File: src/rtl/irq_timer_pkg.sv
// irq_timer_pkg: register map, CTRL field positions, MODE codes and FSM state encodings shared by irq_timer
// Contents: ADDR_* word offsets, CTRL_* bit positions, MODE_RELOAD (any other MODE code runs one-shot), ST_* states.
package irq_timer_pkg;
    localparam logic [1:0] ADDR_CTRL   = 2'd0;
    localparam logic [1:0] ADDR_PRESET = 2'd1;
    localparam logic [1:0] ADDR_COUNT  = 2'd2;
    localparam int         CTRL_EN     = 0;
    localparam int         CTRL_MODE   = 1;
    localparam int         CTRL_IM     = 3;
    localparam logic [1:0] MODE_RELOAD = 2'd1;
    localparam logic [1:0] ST_IDLE     = 2'd0;
    localparam logic [1:0] ST_LOAD     = 2'd1;
    localparam logic [1:0] ST_CNT      = 2'd2;
    localparam logic [1:0] ST_INT      = 2'd3;
endpackage

File: src/rtl/irq_timer.sv
// irq_timer: CPU-programmable countdown timer raising an interrupt when COUNT expires
// Ports: clk - system clock; reset - async active-low reset; addr - word offset (CTRL/PRESET/COUNT/unmapped);
//        we - write strobe; wdata - write data; rdata - combinational register read; irq - flag masked by IM.
module irq_timer
    import irq_timer_pkg::*;
#(
    parameter int COUNT_W = 32
) (
    input  logic        clk,
    input  logic        reset,
    input  logic [1:0]  addr,
    input  logic        we,
    input  logic [31:0] wdata,
    output logic [31:0] rdata,
    output logic        irq
);
    logic               en;
    logic               im;
    logic               irq_flag;
    logic [1:0]         mode;
    logic [1:0]         state;
    logic [COUNT_W-1:0] preset;
    logic [COUNT_W-1:0] count;
    logic               ctrl_wr;
    logic               preset_wr;
    logic [31:0]        ctrl_rd;
    assign ctrl_wr   = we && addr == ADDR_CTRL;
    assign preset_wr = we && addr == ADDR_PRESET;
    always_ff @(posedge clk or negedge reset) begin
        if (!reset) begin
            en       <= 1'b0;
            im       <= 1'b0;
            mode     <= 2'd0;
            irq_flag <= 1'b0;
            preset   <= '0;
            count    <= '0;
            state    <= ST_IDLE;
        end else begin
            if (preset_wr) preset <= COUNT_W'(wdata);
            case (state)
                ST_IDLE: state <= en ? ST_LOAD : ST_IDLE;
                ST_LOAD: begin
                    if (en) count <= preset;
                    state <= en ? ST_CNT : ST_IDLE;
                end
                ST_CNT: begin
                    if (!en) state <= ST_IDLE;
                    else if (count > COUNT_W'(1)) count <= count - COUNT_W'(1);
                    else begin
                        count    <= '0;
                        irq_flag <= 1'b1;
                        state    <= ST_INT;
                    end
                end
                default: begin
                    if (mode == MODE_RELOAD) begin
                        irq_flag <= 1'b0;
                        state    <= ST_LOAD;
                    end else begin
                        en    <= 1'b0;
                        state <= ST_IDLE;
                    end
                end
            endcase
            // Last assignment wins: a CPU write to CTRL overrides same-edge FSM updates of EN and irq_flag.
            if (ctrl_wr) begin
                en       <= wdata[CTRL_EN];
                mode     <= wdata[CTRL_MODE +: 2];
                im       <= wdata[CTRL_IM];
                irq_flag <= 1'b0;
            end
        end
    end
    always_comb begin
        ctrl_rd                 = '0;
        ctrl_rd[CTRL_EN]        = en;
        ctrl_rd[CTRL_MODE +: 2] = mode;
        ctrl_rd[CTRL_IM]        = im;
        rdata = addr == ADDR_CTRL   ? ctrl_rd :
                addr == ADDR_PRESET ? 32'(preset) :
                addr == ADDR_COUNT  ? 32'(count) : '0;
    end
    assign irq = irq_flag & im;
endmodule

File: config.mk
export PLATFORM = asap7
export DESIGN_NAME = irq_timer
export DESIGN_NICKNAME = d
export VERILOG_FILES = /design/src/rtl/irq_timer_pkg.sv /design/src/rtl/irq_timer.sv
export SDC_FILE = /design/constraint.sdc
export NUM_CORES = 1
export LEC_CHECK = 0
export BUFFER_PORTS_ARGS = -buffer_cell BUFx2_ASAP7_75t_R
export CAP_MARGIN = 25
export CELL_PAD_IN_SITES_DETAIL_PLACEMENT = 0
export CELL_PAD_IN_SITES_GLOBAL_PLACEMENT = 1
export CORE_MARGIN = 1
export CORE_UTILIZATION = 30
export CORNER = BC
export DETAILED_ROUTE_END_ITERATION = 6
export PLACE_DENSITY = 0.67
export SLEW_MARGIN = 20
export SYNTH_ARGS = -nofsm -noshare
export SYNTH_HDL_FRONTEND = slang
export SYNTH_SLANG_ARGS = --single-unit
File: constraint.sdc
# times in ps, capacitances in fF
create_clock -name clk -period 310 [get_ports clk]
set_clock_uncertainty 5 [all_clocks]
set_input_delay 15.5 -clock clk [delete_from_list [all_inputs] [get_ports clk]]
set_output_delay 15.5 -clock clk [all_outputs]
set_load 2 [all_outputs]
# Word-level counts from Yosys, hierarchy flattened
# Index checks and enable logic that the tools add are counted.
dict set report op_classes {
  order_cmp 1
  addsub 1
  mux 21
  bitwise_logic 1
  eq_ne 13
  reduce_logical 11
}
# cell count
set ops {}
lappend ops {{two-way mux 32 bit} 6}
lappend ops {{one-hot mux 32 bit (2 select lines)} 1}
lappend ops {{> comparator 32 x 1 -> 1 bit (second input constant)} 1}
lappend ops {{subtractor 32 x 1 -> 32 bit (second input constant)} 1}
lappend ops {{two-way mux 1 bit} 9}
lappend ops {{inequality test 3 bit (second input constant)} 3}
lappend ops {{equality test 2 x 1 -> 1 bit (second input constant)} 3}
lappend ops {{two-way mux 2 bit} 3}
lappend ops {{inequality test 2 bit (second input constant)} 3}
lappend ops {{one-hot mux 2 bit (3 select lines)} 1}
lappend ops {{equality test 2 bit (second input constant)} 2}
lappend ops {{logical NOT 2 bit} 2}
lappend ops {{inequality test 2 x 1 -> 1 bit (second input constant)} 2}
lappend ops {{AND reduction 4 bit} 1}
lappend ops {{AND reduction 3 bit} 1}
lappend ops {{nonzero test 3 bit} 1}
lappend ops {{OR reduction 3 bit} 1}
lappend ops {{logical AND 1 bit} 2}
lappend ops {{one-hot mux 1 bit (2 select lines)} 1}
lappend ops {{AND reduction 2 bit} 1}
lappend ops {{nonzero test 2 bit} 1}
lappend ops {{OR reduction 2 bit} 1}
lappend ops {{AND 1 bit} 1}
dict set report totals {
  input_bits 37
  elab_cells 55
  out_inout_bits 33
  ff_bits 71
}

# Longest topological paths before layout
# Gate-level depths: netlist of run 1.
dict set report logic_depth {
  word_depth 5
  depth_mapped 8
  ltp_nobuf 6
}

# Least setup slack after synthesis of run 1
# Ideal clock, no wire load.
dict set report synth_timing {
  path_type {register -> register}
  from {reg count[0]}
  to {reg count[20]}
  slack_ps 86.5
  stages_incl_launch_ff 8
  setup_time_ps 15.6
  t_arrival_ps 202.9
  cell_sequence {DFFASRHQNx1 > AND4x1 > BUFx6f > AND5x2 > BUFx6f > AND5x2 > AOI22x1 > OAI22x1}
}
dict set report synth_between {
  elab_chain_len 4
  elab_cells_between_ends 5
}
# item line_no
set synth_lines {}
lappend synth_lines {{from (decl)} irq_timer.sv:23} ;# logic [COUNT_W-1:0] count;
lappend synth_lines {{from (signal assigned)} irq_timer.sv:43} ;# if (en) count <= preset;
lappend synth_lines {{from (signal assigned)} irq_timer.sv:48} ;# else if (count > COUNT_W'(1)) count <= count - COUNT_W'(1);
lappend synth_lines {{subtractor 32 x 1 -> 32 bit or > comparator 32 x 1 -> 1 bit (tied branches)} irq_timer.sv:48}
lappend synth_lines {{two-way mux 32 bit (*)} irq_timer.sv:48}
lappend synth_lines {{two-way mux 32 bit (*)} irq_timer.sv:47} ;# if (!en) state <= ST_IDLE;
lappend synth_lines {{one-hot mux 32 bit (2 select lines) (*)} irq_timer.sv:40} ;# case (state)
# Mark *: on every way between the ends. The rest lies on a longest branch, timed or not. The select of a mux whose other input is x is not followed.
# A chain may end at the register's enable or synchronous reset.

# Worst setup path after layout of run 1
dict set report layout_timing {
  from {reg count[1]}
  to {reg count[24]}
}
# The elaborated chain is that of the path after synthesis.

==> key figures, run 1 <==
Run status
  • Status: finished clean

STA
  • Hold Fails Final Rpt: 0
  • Setup_tns: 0 ps
  • Fin worst setup slack: around 54 ps
  • Setup-failing EPs final: 0
  • Slew Viols, Final: 0
  • Fin crit share: about 83%
  • Maximum clock rate: a little under 4 GHz
  • Tightest Pin Transition: approximately 150 ps
  • Slew margin rel.: 54.6%
  • Tmin final: between 200 and 300 ps
  • RSZ-0062 raised after global routing: false

Synthesis
  • Top cells by area, synth: DFFASRHQNx1 41%, OAI22x1 8.5%, AO21x1 6.5%
  • Avg Cell Area, Syn: ~0.14 um^2
  • Mapped Cells: 462
  • Largest area contributor in the synthesized netlist: DFFASRHQNx1
  • Mapped cell area: 65.0 um^2
  • Seq cells post-synth: between 70 and 80
  • Share of the synthesized area in the top cell type: 41.4%
  • Sequential area share after synthesis: ~41%
  • Warnings from Yosys: 1
  • Synth async-reset ratio: between 90% and 100%
  • Main synth FF type: DFFASRHQNx1
  • Synth cell types: 36

Clocking
  • Clock Latency Late Sink: approximately 47 ps
  • CTS tree: done
  • H-tree levels: 3
  • Clk sinks: slightly above 70
  • CTS Buf Count: 9
  • CTS clock-pin slew for the worst setup and hold paths: about 17 ps
  • Root Buffer: BUFx4
  • Post_cts resized: 0
  • Clock buffer depth: 2
  • Hold Buf Count CTS: around 100
  • Post-CTS setup buffer count: 0

Layout
  • Filler cells: about 1,100
  • Post-route cell area: 83.7 um^2
  • Synth-to-layout area growth: 28.9%
  • Nets: about 730
  • Layout cell share with drive strength beyond 1: 35.0%
  • Antenna diodes: 0
  • Core Util, Final: 39.1%

Power
  • Pint: slightly above 1 mW
  • Worst IR Drop VDD: about 4.6 mV
  • P_leak: about 37 nW
  • Net switching power figure: 0.758 mW
  • Clock Power Share: around 16%
  • Sw frac: a little over two fifths
  • PD cells: ~21,000 nW/um^2
  • Flop pwr share: between 30% and 40%
  • Logic gate share of total power: between 40% and 50%

GRT
  • Global-route usage over all layers: just over 7%
  • Pin count of the biggest net entering global routing: 39
  • Gr ovfl total: 0
  • Vias in the first global route: 5,272
  • First-pass GRT wire length: approximately 2600 um

Placement
  • DPL Wire Length: approximately 1100 um
  • DP Area: between 70 and 80 um^2
  • Gpl congestion: between 0.5 and 0.6
  • Port bufs: 69
  • Place WS: 59.8 ps

Floorplanning
  • Die span in y: 16.7 um
  • Placement row count: 54
  • I/O Pins: 70
  • Die Area: 279 um^2
  • Core box area: roughly 210 um^2
  • Chip width: between 15 and 20 um
  • Initial Util: 30.3%

Route
  • DRC: 0
  • Vias: approximately 5,500
  • Detailed Routing Iterations Pass 1: 4
  • Vias per inst: 6.81
  • WL M2: about 640 um
  • WL/cell: 2.01 um
  • Routed Antenna Nets: 0
  • Total wire length: ~1600 um
  • Initial DRC count: about 120
  • Routed M4 length: between 90 and 100 um
  • DR WL M3: ~830 um

Critical path
  • WP data required: ~340 ps
  • CP arrival: 286 ps
  • Startpoint types: register
  • CP endpoint kind: register
  • CP Max Fanout: 17
  • Critical path class: reg2reg

Hold path
  • HP Class: in2reg

Flow run
  • Max Cap Viol: 0
-- power groups by stage --
| stage | Clock, mW | Combinational (mW) | Sequential [mW] |
|---|---|---|---|
| 6_report | 0.275 | 0.858 | 0.636 |
| 5_1_grt | 0.290 | 0.899 | 0.646 |
| 4_1_cts | 0.279 | 0.858 | 0.635 |
| 3_5_place_dp | 0 | 0.808 | 0.643 |
| 3_3_place_gp | 0 | 0.800 | 0.640 |
| 2_1_floorplan | 0 | 0.752 | 0.582 |
-- Yosys cell counts (9+ instances only) --
master / count
OAI22x1: 38
INVx1: 55
BUFx2: 29
AND2x2: 16
OA21x2: 9
AND3x1: 21
NOR2x1: 33
NAND2x1: 12
OR3x1: 9
AO32x1: 23
DFFASRHQNx1: 71
AND4x1: 16
AO22x1: 17
AO21x1: 48
OAI21x1: 22
-- metal layers --
layer | GRT usage [%] | up-vias | part of all wire (%)
M1 | - | 2049 | -
M3 | 15.1 | 280 | 52
M7 | 0 | - | 0
M6 | 0 | 0 | 0
M2 | 15.8 | 3078 | 39
M5 | 2.16 | 0 | 2.9
M4 | 1.51 | 55 | 5.9
-- cell usage in the layout, fill, tap and decap left out, types with 2 or more instances in the layout --
cell type and count:
AND3x1 20, AND4x2 3, AND5x2 2, OA21x2 9
NOR2x1 33, AND4x1 16, BUFx12 2, NAND2x1 12
OA211x2 3, OAI22x1 38, AO22x1 17, TIEHIx1 71
OR3x1 9, BUFx2 175, OAI21x1 22, AOI22x1 2
DFFASRHQNx1 71, AO21x1 48, BUFx6f 2, AND5x1 3
BUFx8 2, BUFx3 12, AND2x2 16, BUFx4 9
AOI21x1 2, OR4x1 2, NAND3x1 4, INVx1 55
AO32x1 23
-- final timing paths --
kind / startpoint / end / slack, ps / cells past startpoint
min: addr[0] / mode[1]$_DFFE_PN0P_ / 4 / 4
max: count[1]$_DFFE_PN0P_ / count[24]$_DFFE_PN0P_ / 54 / 5
min in group asynchronous: reset / preset[4]$_DFFE_PN0P_ / 9 / 3
max in group asynchronous: reset / count[13]$_DFFE_PN0P_ / 227 / 4
min reg2reg: count[31]$_DFFE_PN0P_ / count[31]$_DFFE_PN0P_ / 39 / 1
max reg2reg: count[1]$_DFFE_PN0P_ / count[24]$_DFFE_PN0P_ / 54 / 5
-- through the flow --
step                instances  hold slack [ps]  total power, mW
floorplan                 532            -6.40             1.33
global placement          682             25.2             1.44
detailed placement        682             25.4             1.45
CTS                       802             2.33             1.77
global route              802             2.72             1.83
finish                    802             3.96             1.77
-- worst max-delay path, cell delays in order (launching register included) --
cell and delay (ps):
DFFASRHQNx1 60, AND4x1 48, AND5x2 56, AND4x1 33
AO32x1 19, AO22x1 16
-- final cells by class --
class,count,area [um^2],share of cell area [%]
clock buffers,15,1.88,2.25
clock inverters,1,0.0875,0.105
inverters,55,2.41,2.87
multi-input cells,294,32.2,38.5
flip-flops and latches,71,26.9,32.2
well taps,108,3.15,3.76
tie cells,71,3.11,3.71
repair buffers,187,14.0,16.7
-- sequential cells by signal, indices dropped and copies added, names as in the netlist --
name	flops
state	2
en	1
count	32
preset	32
irq_flag	1
im	1
mode	2
-- kinds of logic (layout without fill, tap and decap cells) --
kind of cell	Yosys count	count (layout)	share of synthesized area [%]
other cells	1	71	0.0673
compound gates	169	169	30.7
flops	71	71	41.4
buf+inv	96	258	8.93
simple gates	124	124	18.6
xor+xnor	1	1	0.247
(Power assumes the default switching activity.)
==> inputs of run 2 (changes only) <==
- PLACE_DENSITY: 0.67 -> 0.69
- clock period: 310 -> 211 ps (I/O delays scaled with it)
==> run 2 against run 1 <==
Non-clock buffer count is 55 higher; clock-buffer cell count is 4 lower; maximum frequency is 23% higher; register-to-register slack worse by 50 ps; critical path depth is 2 higher; combinational power is 97% higher; flip-flop and latch count stayed put; via count is 4.8% higher; hold slack better by 0.19 ps; utilization is 2.7 points higher; total power is 61% higher; first-iteration DRC count is 69% higher; largest cell class unchanged; highest routed layer unchanged.
==> key figures, run 2 (same netlist as run 1, synthesis figures left out) <==
Placement
  • Place WS: 0.118 ps (was 59.8 ps)
  • DPL Wire Length: 1160 um (was 1100 um)
  • Gpl congestion: 0.546 (was 0.533)
  • Placed cell count: 728 (was 682)
  • Port bufs: 69 (unchanged)

Critical path
  • Startpoint types: register (unchanged)
  • CP startpoint: count[8]$_DFFE_PN0P_ (was count[1]$_DFFE_PN0P_)
  • WP data required: 249 ps (was 340 ps)
  • CP arrival: 246 ps (was 286 ps)
  • Critical path class: reg2reg (unchanged)
  • CP endpoint kind: register (unchanged)
  • FF-to-FF Start: count[8]$_DFFE_PN0P_ (was count[1]$_DFFE_PN0P_)
  • Cell Chain, Critical Path: BUFx6f > AND4x2 > AND3x1 > AO31x2 > BUFx6f > OAI22x1 > AO32x1 (was AND4x1 > AND5x2 > AND4x1 > AO32x1 > AO22x1)
  • Critical path's most frequent cell: BUFx6f (was AND4x1)
  • CP Max Fanout: 12 (was 17)
  • CP peak stage delay: 47 ps (was 60 ps)
  • Worst path slowest cell: DFFASRHQNx1 (unchanged)

STA
  • Setup-failing EPs final: 0 (unchanged)
  • Fin worst setup slack: 3.68 ps (was 54.0 ps)
  • Tmin final: 207 ps (was 256 ps)
  • Fin crit share: 98.3% (was 82.6%)
  • Slew Viols, Final: 0 (unchanged)
  • RSZ-0062 raised after global routing: false (unchanged)
  • Hold Fails Final Rpt: 0 (unchanged)
  • Maximum clock rate: 4.82 GHz (was 3.91 GHz)
  • Slew margin rel.: 72.7% (was 54.6%)
  • Tightest Pin Transition: 87.2 ps (was 145 ps)

Floorplanning
  • Chip width: 16.7 um (unchanged)
  • Core box area: 214 um^2 (unchanged)
  • Initial Util: 30.3% (unchanged)
  • Die span in y: 16.7 um (unchanged)
  • I/O Pins: 70 (unchanged)
  • Placement row count: 54 (unchanged)
  • Die Area: 279 um^2 (unchanged)

Layout
  • Biggest regs: count (32), preset (32) (unchanged)
  • Synth-to-layout area growth: 37.7% (was 28.9%)
  • Layout Cells excl Fill: 858 (was 802)
  • Nets: 782 (was 726)
  • Filler cells: 1,173 (was 1,095)
  • Antenna diodes: 0 (unchanged)
  • Leading cell types in the layout, fill and taps excluded: 176 x BUFx2, 71 x DFFASRHQNx1, 71 x TIEHIx1 (was 175 x BUFx2, 71 x DFFASRHQNx1, 71 x TIEHIx1)
  • Leading cell type in the layout, fill and taps excluded: BUFx2 (unchanged)
  • Layout cell share with drive strength beyond 1: 40.4% (was 35.0%)

Clocking
  • Root Buffer: BUFx4 (unchanged)
  • CTS Buf Count: 9 (unchanged)
  • CTS clock-pin slew for the worst setup and hold paths: 17 ps (about the same)
  • Clock Latency Late Sink: 48 ps (was 47 ps)
  • Clock buffer depth: 2 (unchanged)
  • Clk sinks: 71 (unchanged)
  • CTS tree: done (unchanged)
  • H-tree levels: 3 (unchanged)

Power
  • Worst IR Drop VDD: 6.86 mV (was 4.59 mV)
  • PD cells: 31,800 nW/um^2 (was 21,100 nW/um^2)
  • P_leak: 42.6 nW (was 37.0 nW)

GRT
  • Gr ovfl total: 0 (unchanged)
  • First-pass GRT wire length: 2630 um (was 2580 um)
  • Global-route usage over all layers: 7.23% (was 7.11%)
  • Pin count of the biggest net entering global routing: 49 (was 39)
  • Vias in the first global route: 5,446 (was 5,272)

Run status
  • Status: finished clean (unchanged)

Route
  • Vias per inst: 6.67 (was 6.81)
  • DR WL M3: 854 um (was 833 um)
  • Initial DRC count: 194 (was 115)
  • Vias: 5,725 (was 5,462)
  • WL M2: 647 um (was 635 um)
  • WL/cell: 1.95 um (was 2.01 um)
  • Uppermost layer routed: M5 (unchanged)
  • DRC: 0 (unchanged)
  • Routed M4 length: 130 um (was 95 um)
  • Routed Antenna Nets: 0 (unchanged)
  • Total wire length: 1680 um (was 1610 um)
  • Detailed Routing Iterations Pass 1: 4 (unchanged)

Hold path
  • HP Class: in2reg (unchanged)
  • Critical hold path startpoint: addr[1] (was addr[0])

Flow run
  • Max Cap Viol: 0 (unchanged)
-- run 2: cell count changes in the layout (fill, tap and decap cells not counted), sizes merged --
| cell | delta |
|---|---|
| INV | +4 |
| AND5 | +1 |
| BUF | +51 |
-- run 2: layer usage --
metal | vias up | GRT usage [%]
M7 | - | 0
M6 | 0 | 0
M5 | 0 | 2.02
M4 | 59 | 1.91
M3 | 323 | 15.0
M2 | 3178 | 16.2
M1 | 2165 | -
-- run 2: worst max-delay path: cells and delay by family, from the launching register on --
kind	cells	cell delay, ps
DFF	1	47
AOI/OAI and AO/OA	3	56
and+or+nand+nor	2	55
buffers and inverters	2	36
-- run 2: worst paths after layout --
path,endpoint,slack (ps),cells past startpoint
hold / removal,en$_DFFE_PN0P_,4,4
min in group asynchronous,mode[1]$_DFFE_PN0P_,11,5
hold reg to reg,count[29]$_DFFE_PN0P_,43,1
setup reg to reg,count[17]$_DFFE_PN0P_,4,7
max in group asynchronous,count[27]$_DFFE_PN0P_,161,5
setup / recovery,count[17]$_DFFE_PN0P_,4,7
-- run 2: stage by stage --
| step | TNS, ps | util (%) | hold slack (ps) | cell area [um^2] | total power [mW] |
|---|---|---|---|---|---|
| 2_1_floorplan | -5.09 | - | -11.4 | 68.0 | 1.96 |
| 3_3_place_gp | 0 | 36.8 | 20.3 | 78.8 | 2.37 |
| 3_5_place_dp | 0 | 36.8 | 20.4 | 78.8 | 2.39 |
| 4_1_cts | 0 | 41.2 | 0.841 | 88.2 | 2.79 |
| 5_1_grt | 0 | 41.8 | 0.516 | 89.4 | 2.95 |
| 6_report | 0 | 41.8 | 4.15 | 89.4 | 2.85 |
-- run 2: layout make-up --
class / instances / area (um^2) / area share [%]
clock buffers: 11 / 1.17 / 1.30
clock inverters: 5 / 0.394 / 0.440
inverters: 55 / 2.41 / 2.69
multi-input cells: 295 / 32.8 / 36.7
flip-flops and latches: 71 / 26.9 / 30.1
well taps: 108 / 3.15 / 3.52
tie cells: 71 / 3.11 / 3.47
repair buffers: 242 / 19.5 / 21.8
-- run 2: what timing repair did --
action,CTS,global route
pin swaps,1,2
gates resized for setup,0,6
hold endpoints to repair,59,1
setup endpoints to repair,3,10
hold buffers,105,1
cloned,0,1
setup buffers,2,5
-- run 2: power breakdown --
group / switching [mW] / internal [mW] / total [mW]
Sequential: 0.146 / 0.669 / 0.815
Combinational: 0.864 / 0.830 / 1.69
Clock: 0.194 / 0.142 / 0.336
Total: 1.20 / 1.64 / 2.85
==> inputs of run 3 (changes only) <==
- CORE_ASPECT_RATIO: not set -> 1.2
- CORE_UTILIZATION: 30 -> 42
- PLACE_DENSITY: 0.69 -> 0.87
==> run 3 against run 2 <==
Utilization rose by 16 points; die area fell by 25%; routed wire length fell by 6.0%; non-clock buffer count fell by 1; first-iteration DRC count fell by 23%; hold slack improved by 1.2 ps; combinational power fell by 4%; register-to-register slack got worse by 2 ps; flip-flop and latch count did not move; clock-buffer cell count rose by 3; critical path depth fell by 1; maximum frequency fell by 0.85%; critical path type unchanged; critical endpoint is now count[27]$_DFFE_PN0P_.
==> key figures, run 3 (same netlist as run 1, synthesis figures left out) <==
GRT
  • Gr ovfl total: 0 (unchanged)
  • M2 GRT Util: 18.8% (was 16.2%)
  • M4 Track Usage GR: 2.33% (was 1.91%)
  • Gr busiest metal: M3 (was M2)
  • First-pass GRT wire length: 2540 um (was 2630 um)
  • Global-route usage over all layers: 9.38% (was 7.23%)
  • Pin count of the biggest net entering global routing: 33 (was 49)
  • Vias in the first global route: 5,499 (was 5,446)
  • Routing usage on M3: 21.4% (was 15.0%)

Critical path
  • Reg2Reg Setup Slack: 2 ps (was 4 ps)
  • CP endpoint kind: register (unchanged)
  • Critical path class: reg2reg (unchanged)
  • CP Max Fanout: 9 (was 12)
  • R2R cell count: 6 (was 7)
  • FF-to-FF Start: count[10]$_DFFE_PN0P_ (was count[8]$_DFFE_PN0P_)
  • CP peak stage delay: 50 ps (was 47 ps)
  • WP data required: 239 ps (was 249 ps)
  • Startpoint types: register (unchanged)
  • CP arrival: 237 ps (was 246 ps)
  • Cell Chain, Critical Path: AND4x1 > AND5x2 > BUFx6f > AND4x2 > AO32x1 > AO22x1 (was BUFx6f > AND4x2 > AND3x1 > AO31x2 > BUFx6f > OAI22x1 > AO32x1)
  • R2R Path End: count[27]$_DFFE_PN0P_ (was count[17]$_DFFE_PN0P_)
  • CP startpoint: count[10]$_DFFE_PN0P_ (was count[8]$_DFFE_PN0P_)
  • Worst path slowest cell: DFFASRHQNx1 (unchanged)

Floorplanning
  • Chip width: 13.4 um (was 16.7 um)
  • Core box area: 152 um^2 (was 214 um^2)
  • Die Area: 209 um^2 (was 279 um^2)
  • I/O Pins: 70 (unchanged)
  • Initial Util: 42.6% (was 30.3%)
  • Placement row count: 50 (was 54)
  • Die span in y: 15.6 um (was 16.7 um)

Hold path
  • Critical hold path startpoint: wdata[7] (was addr[1])
  • Hold path endpoint: preset[7]$_DFFE_PN0P_ (was en$_DFFE_PN0P_)
  • Worst hold stages: 5 (was 4)
  • HP Class: in2reg (unchanged)

Clocking
  • Clock buffer depth: 2 (unchanged)
  • Clk sinks: 71 (unchanged)
  • H-tree levels: 3 (unchanged)
  • Root Buffer: BUFx4 (unchanged)
  • CTS Buf Count: 9 (unchanged)
  • Clock Latency Late Sink: 47 ps (was 48 ps)
  • CTS tree: done (unchanged)
  • CTS clock-pin slew for the worst setup and hold paths: 16 ps (was 17 ps)

Layout
  • Multi-input logic area: 32.2 um^2 (was 32.8 um^2)
  • Filler cells: 823 (was 1,173)
  • Core Util, Final: 58.0% (was 41.8%)
  • Register area: 26.9 um^2 (unchanged)
  • Leading cell type in the layout, fill and taps excluded: BUFx2 (unchanged)
  • Antenna diodes: 0 (unchanged)
  • Biggest regs: count (32), preset (32) (unchanged)
  • Nets: 780 (was 782)
  • Synth-to-layout area growth: 36.0% (was 37.7%)
  • Layout Cells excl Fill: 846 (was 858)
  • Layout cell share with drive strength beyond 1: 39.8% (was 40.4%)
  • Leading cell types in the layout, fill and taps excluded: 177 x BUFx2, 71 x DFFASRHQNx1, 71 x TIEHIx1 (was 176 x BUFx2, 71 x DFFASRHQNx1, 71 x TIEHIx1)

STA
  • Hold Fails Final Rpt: 0 (unchanged)
  • Setup_tns: 0 ps (unchanged)
  • Tmin final: 209 ps (was 207 ps)
  • Tightest Pin Transition: 71.5 ps (was 87.2 ps)
  • Slew Viols, Final: 0 (unchanged)
  • Slew margin rel.: 77.6% (was 72.7%)
  • Maximum clock rate: 4.78 GHz (was 4.82 GHz)
  • Fin crit share: 99.1% (was 98.3%)
  • Hold Slack: 5.35 ps (was 4.15 ps)
  • Setup-failing EPs final: 0 (unchanged)

Power
  • PD cells: 31,700 nW/um^2 (was 31,800 nW/um^2)
  • Worst IR Drop VDD: 10.2 mV (was 6.86 mV)
  • Power Total: 2.80 mW (was 2.85 mW)
  • P_leak: 42.1 nW (was 42.6 nW)

Placement
  • DPL Wire Length: 1080 um (was 1160 um)
  • Gpl congestion: 0.567 (was 0.546)
  • Placed cell count: 721 (was 728)
  • Port bufs: 69 (unchanged)

Route
  • Total wire length: 1580 um (was 1680 um)
  • DRC: 0 (unchanged)
  • Detailed Routing Iterations Pass 1: 4 (unchanged)
  • Vias: 5,621 (was 5,725)
  • Vias per inst: 6.64 (was 6.67)
  • Routed Antenna Nets: 0 (unchanged)
  • WL/cell: 1.86 um (was 1.95 um)
  • Initial DRC count: 150 (was 194)

Run status
  • Status: finished clean (unchanged)

Flow run
  • Max Cap Viol: 0 (unchanged)
==> run 3: changes by cell type in the layout (fill, tap and decap cells not counted), moves of 2 or more <==
cell and delta:
AND5x2 -2, BUFx3 +3, INVx3 -3, BUFx6f -5, INVx4 -2
==> run 3: cell type report <==
| type | instances | area share (%) |
|---|---|---|
| clock buffer | 14 | 1.86 |
| inverter | 55 | 2.72 |
| multi-input combinational | 294 | 36.5 |
| sequential | 71 | 30.5 |
| tap | 100 | 3.30 |
| tie | 71 | 3.51 |
| timing repair buffer | 241 | 21.7 |
==> run 3: power breakdown <==
part	total (mW)	internal (mW)	switching (mW)
logic	1.63	0.798	0.834
registers	0.815	0.670	0.145
clock network	0.358	0.188	0.170
==> run 3: worst max path at each step <==
stage | to | slack (ps)
detailed placement | count[19]$_DFFE_PN0P_ | 5
finish | count[27]$_DFFE_PN0P_ | 2
floorplan | count[20]$_DFFE_PN0P_ | -4
global route | count[27]$_DFFE_PN0P_ | -0.9
global placement | count[27]$_DFFE_PN0P_ | 7
CTS | count[19]$_DFFE_PN0P_ | 1
==> run 3: stage by stage <==
stage | area (um^2) | setup WS (ps)
after detailed placement | 78.4 | 4.73
after global placement | 78.4 | 6.92
final | 88.4 | 1.89
after global routing | 88.4 | -0.890
after floorplan | 68.0 | -4.40
after CTS | 87.8 | 1.44
==> run 3: repair_timing <==
item                                    4_1_cts  5_1_grt
setup buffers                                 0        5
endpoints found under the setup margin        0        6
gates resized for setup                       0        3
endpoints found under the hold margin        57        0
hold buffers                                106        0
==> run 3: metal layers <==
metal  vias to the layer above  routed length, um
M7                           -                  0
M6                           0                  0
M5                           0                 53
M4                          55                121
M3                         302                861
M2                        3109                539
M1                        2155                  -
==> run 3: worst max-delay path, delay by kind of cell, from the launching register on <==
kind | cells | cell delay (ps)
AOI/OAI and AO/OA | 2 | 33
buffers and inverters | 1 | 16
DFF | 1 | 50
and+or+nand+nor | 3 | 89
